## src/rtl/rdata_chan_mngr.sv

```systemverilog
`default_nettype none
// ============================================================================
// Module   : rdata_chan_mngr
// Brief    : Manager-side AXI R channel; packs a 4-beat 32-bit read burst into
//            one 128-bit line held until acknowledged, flagging length errors.
//            Optional macro RDATA_M_IDCHK_EN adds a per-beat rid vs exp_id check.
// Revision : 1.0 - initial release
// ============================================================================
module rdata_chan_mngr #(
    parameter int BEATS = 4,
    parameter int IDW   = 4
) (
    input  logic             clk,
    input  logic             rst,
    input  logic             rvalid,
    output logic             rready,
    input  logic [IDW-1:0]   rid,
    input  logic [31:0]      rdata,
    input  logic             rlast,
    output logic             rdata_m_valid,
    output logic [IDW-1:0]   rdata_m_id,
    output logic [127:0]     rdata_m_data,
    output logic             rdata_m_err,
    input  logic             rdata_m_ack,
    input  logic [IDW-1:0]   exp_id
);

    typedef enum logic [1:0] {
        RDAT_MRECV = 2'd0,
        RDAT_MHOLD = 2'd1,
        RDAT_MDEFO = 2'd2
    } state_t;

    localparam logic [1:0] c_LAST_BEAT = 2'(BEATS - 1);

    state_t         r_state;
    logic [1:0]     r_cntr;
    logic [127:0]   r_data;
    logic [IDW-1:0] r_id;
    logic           r_err;

    logic w_accept;
    logic w_last_lane;
    logic w_done;
    logic w_len_err;
    logic w_burst_id_err;

    assign rready        = (r_state != RDAT_MHOLD);
    assign rdata_m_valid = (r_state == RDAT_MHOLD);
    assign rdata_m_data  = r_data;
    assign rdata_m_id    = r_id;
    assign rdata_m_err   = r_err;

    assign w_accept    = rvalid & rready;
    assign w_last_lane = (r_cntr == c_LAST_BEAT);
    assign w_done      = rlast | w_last_lane;
    // rlast early (short) or missing on the last lane (long) are both errors
    assign w_len_err   = rlast ^ w_last_lane;

`ifdef RDATA_M_IDCHK_EN
    logic r_id_err;
    logic w_id_mis;

    assign w_id_mis       = (rid != exp_id);
    assign w_burst_id_err = (r_cntr == 2'd0) ? w_id_mis : (r_id_err | w_id_mis);

    always_ff @(posedge clk) begin
        if (rst) begin
            r_id_err <= 1'b0;
        end else if ((r_state == RDAT_MRECV) && w_accept) begin
            r_id_err <= w_burst_id_err;
        end
    end
`else
    logic w_unused_exp_id;

    assign w_unused_exp_id = ^exp_id;
    assign w_burst_id_err  = 1'b0;
`endif

    always_ff @(posedge clk) begin
        if (rst) begin
            r_state <= RDAT_MRECV;
            r_cntr  <= 2'd0;
            r_data  <= 128'd0;
            r_id    <= '0;
            r_err   <= 1'b0;
        end else begin
            case (r_state)
                RDAT_MRECV: begin
                    if (w_accept) begin
                        // beat 0 wipes the stale upper lanes so short bursts read as zero
                        case (r_cntr)
                            2'd0: begin
                                r_data <= {96'd0, rdata};
                                r_id   <= rid;
                            end
                            2'd1:    r_data[63:32]  <= rdata;
                            2'd2:    r_data[95:64]  <= rdata;
                            default: r_data[127:96] <= rdata;
                        endcase
                        if (w_done) begin
                            r_state <= RDAT_MHOLD;
                            r_cntr  <= 2'd0;
                            r_err   <= w_len_err | w_burst_id_err;
                        end else begin
                            r_cntr  <= r_cntr + 2'd1;
                        end
                    end
                end
                RDAT_MHOLD: begin
                    if (rdata_m_ack) begin
                        r_state <= RDAT_MRECV;
                    end
                end
                default: begin
                    r_state <= RDAT_MRECV;
                    r_cntr  <= 2'd0;
                end
            endcase
        end
    end

endmodule
`default_nettype wire

```

## config.mk

```make
export PLATFORM = ihp-sg13g2
export DESIGN_NAME = rdata_chan_mngr
export DESIGN_NICKNAME = d
export VERILOG_FILES = /design/src/rtl/rdata_chan_mngr.sv
export SDC_FILE = /design/constraint.sdc
export NUM_CORES = 1
export LEC_CHECK = 0
export ABC_AREA = 1
export BUFFER_PORTS_ARGS = -buffer_cell sg13g2_buf_2
export CAP_MARGIN = 20
export CORE_UTILIZATION = 47
export CTS_CLUSTER_DIAMETER = 30
export CTS_CLUSTER_SIZE = 4
export DETAILED_ROUTE_END_ITERATION = 8
export GPL_TIMING_DRIVEN = 1
export PLACE_DENSITY = 0.74
export SYNTH_ARGS = -nofsm -noshare
export SYNTH_HDL_FRONTEND = slang
export SYNTH_SLANG_ARGS = --single-unit
```

## constraint.sdc

```tcl
create_clock -name clk -period 2.3 [get_ports clk]
set_clock_uncertainty 0.1 [all_clocks]
set_input_delay 0.115 -clock clk [delete_from_list [all_inputs] [get_ports clk]]
set_output_delay 0.115 -clock clk [all_outputs]
set_load 0.02 [all_outputs]
```

After elaboration in Yosys (flattened, before gate mapping)
Index checks and enable logic that the tools add are counted.
- register bits: 137
- word-level logic and storage cells: 44
- muxes and demuxes: 10
- equal/unequal tests: 8
- reduce and logical (&&, ||, !) cells: 12
- add/subtract/negate cells: 1
- bitwise gates (word level): 5
- operators with widths (kind ; count):
    $pmux 32 s2 ; 3
    $reduce_and 3->1 ; 6
    $mux 2 ; 5
    $pmux 2 s2 ; 2
    $eq 2x1->1 const B ; 2
    $eq 2x2->1 const B ; 2
    $logic_not 2->1 ; 2
    $ne 2x1->1 const B ; 2
    $ne 2x2->1 const B ; 2
    $reduce_bool 2->1 ; 2
    $add 2x1->2 const B ; 1
    $not 1->1 ; 2
    $reduce_and 2->1 ; 1
    $reduce_or 2->1 ; 1
    $and 1x1->1 ; 1
    $or 1x1->1 ; 1
    $xor 1x1->1 ; 1

Logic depth before layout (Yosys ltp)
Gate-level depths: netlist of the first run.
- depth in word-level cells: 5
- depth in mapped cells: 8
- mapped depth without buffers: 6

Least setup slack after synthesis of the first run
Ideal clock, no wire load.
- kind: register to register
- start point: register r_state[0]
- end point: register r_data[34], in the netlist rdata_m_data[34]
- stages on the path, launching flop included: 7
- required time: 2.072 ns
- path buffers: 1
- data arrival time: 0.782 ns
- path slack: 1.290 ns
- library setup time: 0.128 ns
- cells stage by stage: dfrbpq_1 > inv_4 > nand2_2 > nor2_2 > buf_8 > nand2_2 > a21oi_2
- word-level cells in the longest chain between the ends: 3
- elaborated cells between the ends (all ways): 4
- classes of those cells: eq/ne (1); bitwise (1); reduce/logical (2)
- ends and longest elaborated chain (item ; RTL line ; text):
    start, declared ; 36 ; state_t r_state;
    start signal, assigned ; 83 ; r_state <= RDAT_MRECV;
    start signal, assigned ; 103 ; r_state <= RDAT_MHOLD;
    start signal, assigned ; 113 ; r_state <= RDAT_MRECV;
    $ne 2x1->1 ; 48 ; assign rready = (r_state != RDAT_MHOLD);
    named net rready ; 16 ; output logic rready,
    $and 1x1->1 ; 54 ; assign w_accept = rvalid & rready;
    $reduce_and 3->1 (no source line) ; -- ;
    end signal, assigned ; 95 ; r_data <= {96'd0, rdata};
    end signal, assigned ; 98 ; 2'd1: r_data[63:32] <= rdata;
    end, declared ; 38 ; logic [127:0] r_data;
The timed path passes the listed nets, and every way through them passes these cells.
A chain may end at the register's enable or synchronous reset.

Final worst setup path of the first run
- start point: register r_cntr[1]
- end point: register r_data[39], in the netlist rdata_m_data[39]
- word-level cells in the longest chain between the ends: 3
- elaborated cells between the ends (all ways): 5
- classes of those cells: eq/ne (1); mux (1); reduce/logical (3)
- ends and longest elaborated chain (item ; RTL line ; text):
    start, declared ; 37 ; logic [1:0] r_cntr;
    start signal, assigned ; 107 ; r_cntr <= r_cntr + 2'd1;
    $eq 2x1->1 or $logic_not 2->1 (tied branches) ; 93 ; case (r_cntr)
    $reduce_bool 2->1 (no source line) ; -- ;
    $reduce_and 3->1 (no source line) ; -- ;
Several ways; a longest one is shown, not always the timed one.

==> flow_summary.ini, run 1 <==
[status]
status = finished, violations left
violations = max-fanout violations

[logic_synthesis]
synthTopCellsByArea = dfrbpq_1 58%, nand2_1 8.1%, nand3_1 6.0%, nor2_1 5.2%, nor3_2 4.3%
ys_ff_latch = 136
yosysMostFrequentCell = dfrbpq_1
synth_top_cell_area_share_pct = 58.43
synth_flop_cell = dfrbpq_1
syn-cell-area_um2 = 11400
yosys.area.top_type = dfrbpq_1
synth_cell_types = 24
yosys_warnings = 1
avgSynthCellArea_um2 = 18.45
synth_common_cells = 136 x dfrbpq_1, 127 x nand2_1, 81 x nor2_1
synth-seq-area-share_pct = 58.43
synthCells = 618

[detailed_routing]
route.metal4.wl_um = 512
antenna_left = 0
post_drt_wl_per_cell_um = 25.07
metal2Wirelength_mm = 14.40
drc = 0
via_count = 5259
dr.pass1.iters = 4
routed_wl_mm = 26.14
drt_iter0_markers = 293
metal3_length_mm = 11.24
via_per_inst = 5.042

[layout]
drive_above_1_share_pct = 31.74
syn_to_final_growth_pct = 40.01
num_antenna_cells = 0
fillCellCount = 1133
utilization_pct = 68.10
fin_nets = 1082

[cts]
cts_setup_buffers = 0
htreeDepth = 5
cts-root-buf = buf_8
cts.repair.resized = 0
cts_hold_buf = 42
cts_made_buffers = 49
cts_tree = done
cts_buffer_depth = 3
clkSinkCount = 136
clk_pin_slew_worst_paths_ns = 0.03
insertion_delay_ns = 0.37

[job]
drv_cap = 0

[place]
place_ws_ns = 0.7873
io_buffers = 175
hpwl_mm = 19.65
globalplace.congestion = 0.5412

[power_and_ir_drop]
leakagePower_nw = 580.2
power_density_nw_per_um2 = 423.3
p_total_mw = 6.757
ir_drop_uv = 10360

[floorplan]
taps = 0
die_area_um2 = 36390
initial_core_util_pct = 48.64
core_area_um2 = 23440
fp.dieH_um = 190.8
ios = 180
die_x_um = 190.8
row_count = 40

[grt]
grt_pass1_wl_mm = 39.77
grt_max_degree = 17
grt_usage_pct = 9.702
grt_overflow_total = 0
antenna_found_initial = 0
grt_pass1_vias = 5585

[timing]
tns_ns = 0
maxSlewViolCount = 0
final_hold_viol_count = 0
rsz0062_at_grt = false
fin_ws_ns = 0.4309
drv_fanout = 1
final-setup-viol-count = 0
layout_min_cycle_time_ns = 1.869
worst_pin_slew_ns = 0.2990
relSlewSlack_pct = 88.08
fmax_mhz = 535.0
fin_crit_sh_pct = 81.27

[worst_setup_path]
crit_path_end_kind = flip-flop
critPathLaunchType = flip-flop
rrSetupSlack_ns = 0.43
arrival_ns = 2.02
crit_path_max_fanout = 8
worstPathRequired_ns = 2.45
path_class = reg -> reg

[hold_path]
hold_path.class = reg -> reg
-- flip-flops by register name, summed over array words and instances (netlist names) --
name and flops:
rdata_m_err 1, r_cntr 2, r_state 1, rdata_m_data 128, rdata_m_id 4
-- path summary, 6_finish.rpt --
check                    startpoint  cells after the start                 to
setup / recovery          r_cntr[1]                      9   rdata_m_data[39]
hold / removal    rdata_m_data[119]                      2  rdata_m_data[119]
setup reg to reg          r_cntr[1]                      9   rdata_m_data[39]
hold reg to reg   rdata_m_data[119]                      2  rdata_m_data[119]
-- critical path, stage by stage (launching register included) --
cell and delay (ns):
dfrbpq_1 0.21, buf_1 0.15, inv_4 0.05, nand2_1 0.06
nor2_2 0.23, buf_2 0.20, buf_1 0.24, nand2_2 0.09
a21oi_2 0.06, dlygate4sd3_1 0.37
-- stage by stage --
stage	instances	hold slack [ns]	instance area [µm²]
2_1_floorplan	753	0.1161	12380
3_3_place_gp	944	0.1787	13730
3_5_place_dp	944	0.1846	13730
4_1_cts	1043	0.1922	15960
5_1_grt	1043	0.1972	15960
6_report	1043	0.1876	15960
-- layout make-up --
| class | instances | area (µm²) | share of cell area [%] |
|---|---|---|---|
| repair buffers | 278 | 2720 | 17.04 |
| clock buffers | 49 | 1504 | 9.423 |
| tie cells | 136 | 987.0 | 6.183 |
| flip-flops and latches | 136 | 6662 | 41.74 |
| inverters | 9 | 83.46 | 0.5228 |
| clock inverters | 8 | 43.55 | 0.2728 |
| multi-input cells | 427 | 3963 | 24.82 |
-- report_power, final --
group	switching, mW	internal, mW
clock	0.865	2.07
sequential	0.0300	3.32
combinational	0.306	0.171
-- layout by cell type (no fill, tap or decap) --
| cell type | count |
|---|---|
| a21oi_1 | 27 |
| a21oi_2 | 30 |
| buf_1 | 59 |
| buf_16 | 16 |
| buf_2 | 177 |
| buf_8 | 33 |
| dfrbpq_1 | 136 |
| dlygate4sd3_1 | 42 |
| inv_1 | 10 |
| inv_2 | 3 |
| inv_4 | 3 |
| inv_8 | 1 |
| nand2_1 | 127 |
| nand2_2 | 34 |
| nand2b_1 | 1 |
| nand3_1 | 75 |
| nand3b_1 | 3 |
| nor2_1 | 81 |
| nor2_2 | 4 |
| nor2b_1 | 3 |
| nor3_1 | 10 |
| nor3_2 | 30 |
| o21ai_1 | 1 |
| tiehi | 136 |
| xnor2_1 | 1 |
-- kinds of logic (layout without fill, tap and decap cells) --
group / count (synthesis) / after routing / synth area share [%]
flops: 136 / 136 / 58.43
other cells: 1 / 136 / 0.06365
simple gates: 368 / 368 / 28.58
xor+xnor: 1 / 1 / 0.1273
compound gates: 58 / 58 / 6.047
buf+inv: 54 / 344 / 6.747
-- routing by layer --
| metal | track usage, % | vias up | part of all wire [%] |
|---|---|---|---|
| Metal1 | - | 2852 | - |
| Metal2 | 24.70 | 2343 | 55 |
| Metal3 | 14.92 | 64 | 43 |
| Metal4 | 0.2573 | 0 | 2.0 |
| Metal5 | 0 | - | 0 |
(Power assumes the default switching activity.)
==> inputs of run 2 (changes only) <==
==> constraint.sdc (replaced) <==
create_clock -name clk -period 1.9 [get_ports clk]
set_clock_uncertainty 0.1 [all_clocks]
set_input_delay 0.095 -clock clk [delete_from_list [all_inputs] [get_ports clk]]
set_output_delay 0.095 -clock clk [all_outputs]
set_load 0.02 [all_outputs]
==> run 2 against run 1 <==
  * The flow still finishes with violations (max-fanout violations)
  * Worst hold slack improved by 0.00061 ns
  * Via count up 0.38%
  * Fmax rose by 7.8%
  * Cell area grew 0.26%
  * Clock power is 22% higher
  * Sequential share of layout area decreased by 0.11 points
  * Utilization increased by 0.18 points
  * Routed wire length increased by 1.3%
  * Power up 21%
  * Sequential power grew 21%
  * Critical path depth unchanged
  * Critical path type unchanged
==> flow_summary.ini, run 2 (synthesis results as in run 1) <==
[power_and_ir_drop]
leakagePower_nw = 586.3
power_density_nw_per_um2 = 511.6
ir_drop_uv = 8131
p_total_mw = 8.188

[cts]
cts_buffer_depth = 3
cts.repair.resized = 0
clkSinkCount = 136
cts_hold_buf = 43
cts_tree = done
htreeDepth = 5
clk_pin_slew_worst_paths_ns = 0.03
cts-root-buf = buf_8
insertion_delay_ns = 0.37
cts_setup_buffers = 0
cts_made_buffers = 49

[worst_setup_path]
crit_chain = buf_1, inv_4, nand2_1, nor2_2, buf_4, buf_4, nand2_2, a21oi_2, dlygate4sd3_1
cp_num_buf_inv = 5
path_class = reg -> reg
arrival_ns = 1.89
cp_common_cell = buf_4
crit_path_end_kind = flip-flop
critPathLaunchType = flip-flop
rrSetupSlack_ns = 0.17
crit_path_max_fanout = 8
r2r_cells = 9
critPathMaxStageDelay_ns = 0.37
rr_startpoint = r_cntr[1]
slowest_stage = dlygate4sd3_1
cp_top_family = buffers and inverters
worstPathRequired_ns = 2.05
r2r_end = rdata_m_data[43]

[timing]
fin_ws_ns = 0.1661
tns_ns = 0
relSlewSlack_pct = 86.93
layout_min_cycle_time_ns = 1.734
maxSlewViolCount = 0
rsz0062_at_grt = false
fmax_mhz = 576.7
final_hold_viol_count = 0
final-setup-viol-count = 0
worst_pin_slew_ns = 0.3278
fin_crit_sh_pct = 91.26
drv_fanout = 1
whs_ns = 0.1882

[floorplan]
ios = 180
core_area_um2 = 23440
initial_core_util_pct = 48.64
taps = 0
die_area_um2 = 36390
fp.dieH_um = 190.8
die_x_um = 190.8
row_count = 40

[layout]
post-route-cell-area_um2 = 16000
num_antenna_cells = 0
layout_commonest_cell = buf_2
utilization_pct = 68.27
fin_nets = 1083
final_cell_mix = 179 x buf_2, 136 x dfrbpq_1, 136 x tiehi, 127 x nand2_1, 81 x nor2_1
drive_above_1_share_pct = 32.18
fillCellCount = 1103
syn_to_final_growth_pct = 40.37
fin_cells = 1044
largest_register_ffs = 128

[place]
hpwl_mm = 19.88
place_ws_ns = 0.4569
dpl-instance-area_um2 = 13760
globalplace.congestion = 0.5437
placed_cells = 944
io_buffers = 175

[status]
violations = max-fanout violations
status = finished, violations left

[hold_path]
hold_path_depth = 2
hold_path.class = reg -> reg
hold_end = rdata_m_data[118]
min_from = rdata_m_data[118]

[grt]
grt_overflow_total = 0
antenna_found_initial = 0
grt_max_degree = 17
grt_usage_pct = 9.799
grt_pass1_wl_mm = 39.84
grt_pass1_vias = 5643

[detailed_routing]
drt_iter0_markers = 284
via_count = 5279
post_drt_wl_per_cell_um = 25.36
drc = 0
via_per_inst = 5.057
antenna_left = 0
routed_wl_mm = 26.47
dr.pass1.iters = 4

[job]
drv_cap = 0
-- run 2: area by class of cell --
| type | instances | area, µm² | area share (%) |
|---|---|---|---|
| Clock buffer | 49 | 1504 | 9.398 |
| Clock inverter | 8 | 43.55 | 0.2721 |
| Inverter | 9 | 83.46 | 0.5215 |
| Multi-Input combinational cell | 427 | 3963 | 24.76 |
| Sequential cell | 136 | 6662 | 41.63 |
| Tie cell | 136 | 987.0 | 6.167 |
| Timing Repair Buffer | 279 | 2762 | 17.25 |
-- run 2: layer usage --
| metal | wire length [µm] | track usage [%] | up-vias |
|---|---|---|---|
| Metal1 | - | - | 2841 |
| Metal2 | 14370 | 24.76 | 2365 |
| Metal3 | 11570 | 15.33 | 73 |
| Metal4 | 531 | 0.1103 | 0 |
| Metal5 | 0 | 0 | - |
-- run 2: report_power, final --
part	total (mW)	internal, mW	switching [mW]
Combinational	0.581	0.209	0.372
Sequential	4.05	4.01	0.0357
Clock	3.56	2.50	1.05
-- run 2: worst max-delay path by stage --
stage,start,endpoint,cells past startpoint
global placement,r_cntr[1],rdata_m_data[10],7
floorplan,r_state[0],rdata_m_data[34],6
global route,r_cntr[1],rdata_m_data[43],9
finish,r_cntr[1],rdata_m_data[43],9
detailed placement,r_cntr[1],rdata_m_data[28],7
CTS,r_cntr[1],rdata_m_data[43],9
-- run 2: worst reg2reg max path, stage by stage, from the launching register on --
cell and delay (ns):
dfrbpq_1 0.18, buf_1 0.16, inv_4 0.05, nand2_1 0.06, nor2_2 0.20, buf_4 0.21
buf_4 0.15, nand2_2 0.06, a21oi_2 0.05, dlygate4sd3_1 0.37
==> inputs of run 3 (changes only) <==
--- a/config.mk
+++ b/config.mk
@@ -9,6 +9,7 @@
 export BUFFER_PORTS_ARGS = -buffer_cell sg13g2_buf_2
 export CAP_MARGIN = 20
 export CORE_UTILIZATION = 47
+export CTS_BUF_LIST = sg13g2_buf_4 sg13g2_buf_8
 export CTS_CLUSTER_DIAMETER = 30
 export CTS_CLUSTER_SIZE = 4
 export DETAILED_ROUTE_END_ITERATION = 8
==> run 3 against run 2 <==
  * The run still ends with max-fanout violations unresolved
  * Clock power down 20%
  * Die area unchanged
  * Flip-flop and latch count unchanged
  * Power down 8.7%
  * Critical path depth up 1
  * Setup slack worse by 0.054 ns
  * Sequential share of layout area up 0.97 points
  * Clock-buffer cell count unchanged
  * Worst hold slack about the same
  * First-iteration DRC count down 8.5%
  * Register-to-register slack worse by 0.03 ns
  * Sequential power about the same
  * Critical path type is now in -> reg
  * Largest cell class unchanged
==> flow_summary.ini, run 3 (synthesis results as in run 1) <==
[status]
status = finished, violations left
violations = max-fanout violations

[cts]
htreeDepth = 5
cts.repair.resized = 0
clkSinkCount = 136
cts_buffer_depth = 3
clk_pin_slew_worst_paths_ns = 0.02
cts-root-buf = buf_8
cts_made_buffers = 49
cts_setup_buffers = 0
insertion_delay_ns = 0.30
cts_tree = done
cts_hold_buf = 42

[floorplan]
row_count = 40
initial_core_util_pct = 48.64
fp.dieH_um = 190.8
die_x_um = 190.8
core_area_um2 = 23440
taps = 0
ios = 180
die_area_um2 = 36390

[timing]
fin_crit_sh_pct = 94.12
worst_pin_slew_ns = 0.3386
fmax_mhz = 559.2
relSlewSlack_pct = 86.50
final_hold_viol_count = 0
layout_min_cycle_time_ns = 1.788
maxSlewViolCount = 0
rsz0062_at_grt = false
drv_fanout = 1
final-setup-viol-count = 0
tns_ns = 0

[layout]
fin_nets = 1082
layout_commonest_cell = buf_2
num_antenna_cells = 0
drive_above_1_share_pct = 32.21
final_cell_mix = 179 x buf_2, 136 x dfrbpq_1, 136 x tiehi, 127 x nand2_1, 81 x nor2_1
syn_to_final_growth_pct = 37.17
fillCellCount = 1155
largest_register_ffs = 128

[grt]
antenna_found_initial = 0
grt_overflow_total = 0
grt_pass1_vias = 5638
grt_pass1_wl_mm = 39.59
grt_max_degree = 17
grt_usage_pct = 9.710

[place]
globalplace.congestion = 0.5437
hpwl_mm = 19.88
io_buffers = 175

[worst_setup_path]
critPathLaunchType = input port
crit_chain = dlygate4sd3_1, buf_2, inv_2, nor2_2, nand2_1, buf_1, buf_1, nand2_1, a21oi_1, dlygate4sd3_1
crit_path_end_kind = flip-flop
path_class = in -> reg
cp_num_buf_inv = 6
slowest_stage = dlygate4sd3_1
arrival_ns = 1.87
worstPathRequired_ns = 1.98
cp_top_family = buffers and inverters
crit_path_max_fanout = 8
critPathMaxStageDelay_ns = 0.38

[detailed_routing]
drc = 0
antenna_left = 0
post_drt_wl_per_cell_um = 25.25
metal2Wirelength_mm = 14.04
drt_iter0_markers = 260
routed_wl_mm = 26.34
via_count = 5277
via_per_inst = 5.059
metal3_length_mm = 11.59
dr.pass1.iters = 4
route.metal4.wl_um = 705

[power_and_ir_drop]
leakagePower_nw = 591.8
power_density_nw_per_um2 = 477.8
ir_drop_uv = 6373
p_total_mw = 7.473

[hold_path]
hold_path.class = reg -> reg

[job]
drv_cap = 0
## run 3: worst register-to-register path, stage delays in order (launching register included)
cell and delay, ns:
dfrbpq_1 0.22, nor2_2 0.15, nand2_1 0.27, buf_1 0.22, buf_1 0.18, nand2_1 0.06
a21oi_1 0.06, dlygate4sd3_1 0.38
## run 3: metrics by stage
stage / instance area [µm²] / cells / utilization [%] / setup WS (ns) / hold slack, ns
after global routing: 15640 / 1043 / 66.72 / 0.03702 / 0.2030
final: 15640 / 1043 / 66.72 / 0.1117 / 0.1882
after detailed placement: 13760 / 944 / 58.68 / 0.4569 / 0.1847
after floorplan: 12380 / 753 / - / 0.8897 / 0.09607
after CTS: 15640 / 1043 / 66.72 / 0.1168 / 0.1918
after global placement: 13760 / 944 / 58.68 / 0.4825 / 0.1800
## run 3: routing by layer
metal	up-vias	share of wire, %	global-route usage [%]
Metal1	2840	-	-
Metal2	2350	53	24.37
Metal3	87	44	15.35
Metal4	0	2.7	0.07350
Metal5	-	0	0
## run 3: path summary, 6_finish.rpt
| path | to | from | cells after the start | slack (ns) |
|---|---|---|---|---|
| min reg2reg | rdata_m_data[118] | rdata_m_data[118] | 2 | 0.19 |
| min | rdata_m_data[118] | rdata_m_data[118] | 2 | 0.19 |
| max reg2reg | rdata_m_data[72] | r_state[0] | 7 | 0.14 |
| max | rdata_m_data[72] | rvalid | 10 | 0.11 |
## run 3: area by class of cell
cell class                 count  area (µm²)  area share [%]
clock buffer                  49        1156           7.390
clock inverter                 8       43.55          0.2784
inverter                       9       83.46          0.5336
multi-input combinational    427        3963           25.34
sequential                   136        6662           42.60
tie                          136       987.0           6.311
timing repair buffer         278        2745           17.55
## run 3: power by group
part           total [mW]  switching [mW]  internal (mW)
logic               0.580           0.372          0.209
registers            4.05          0.0356           4.01
clock network        2.84           0.948           1.90
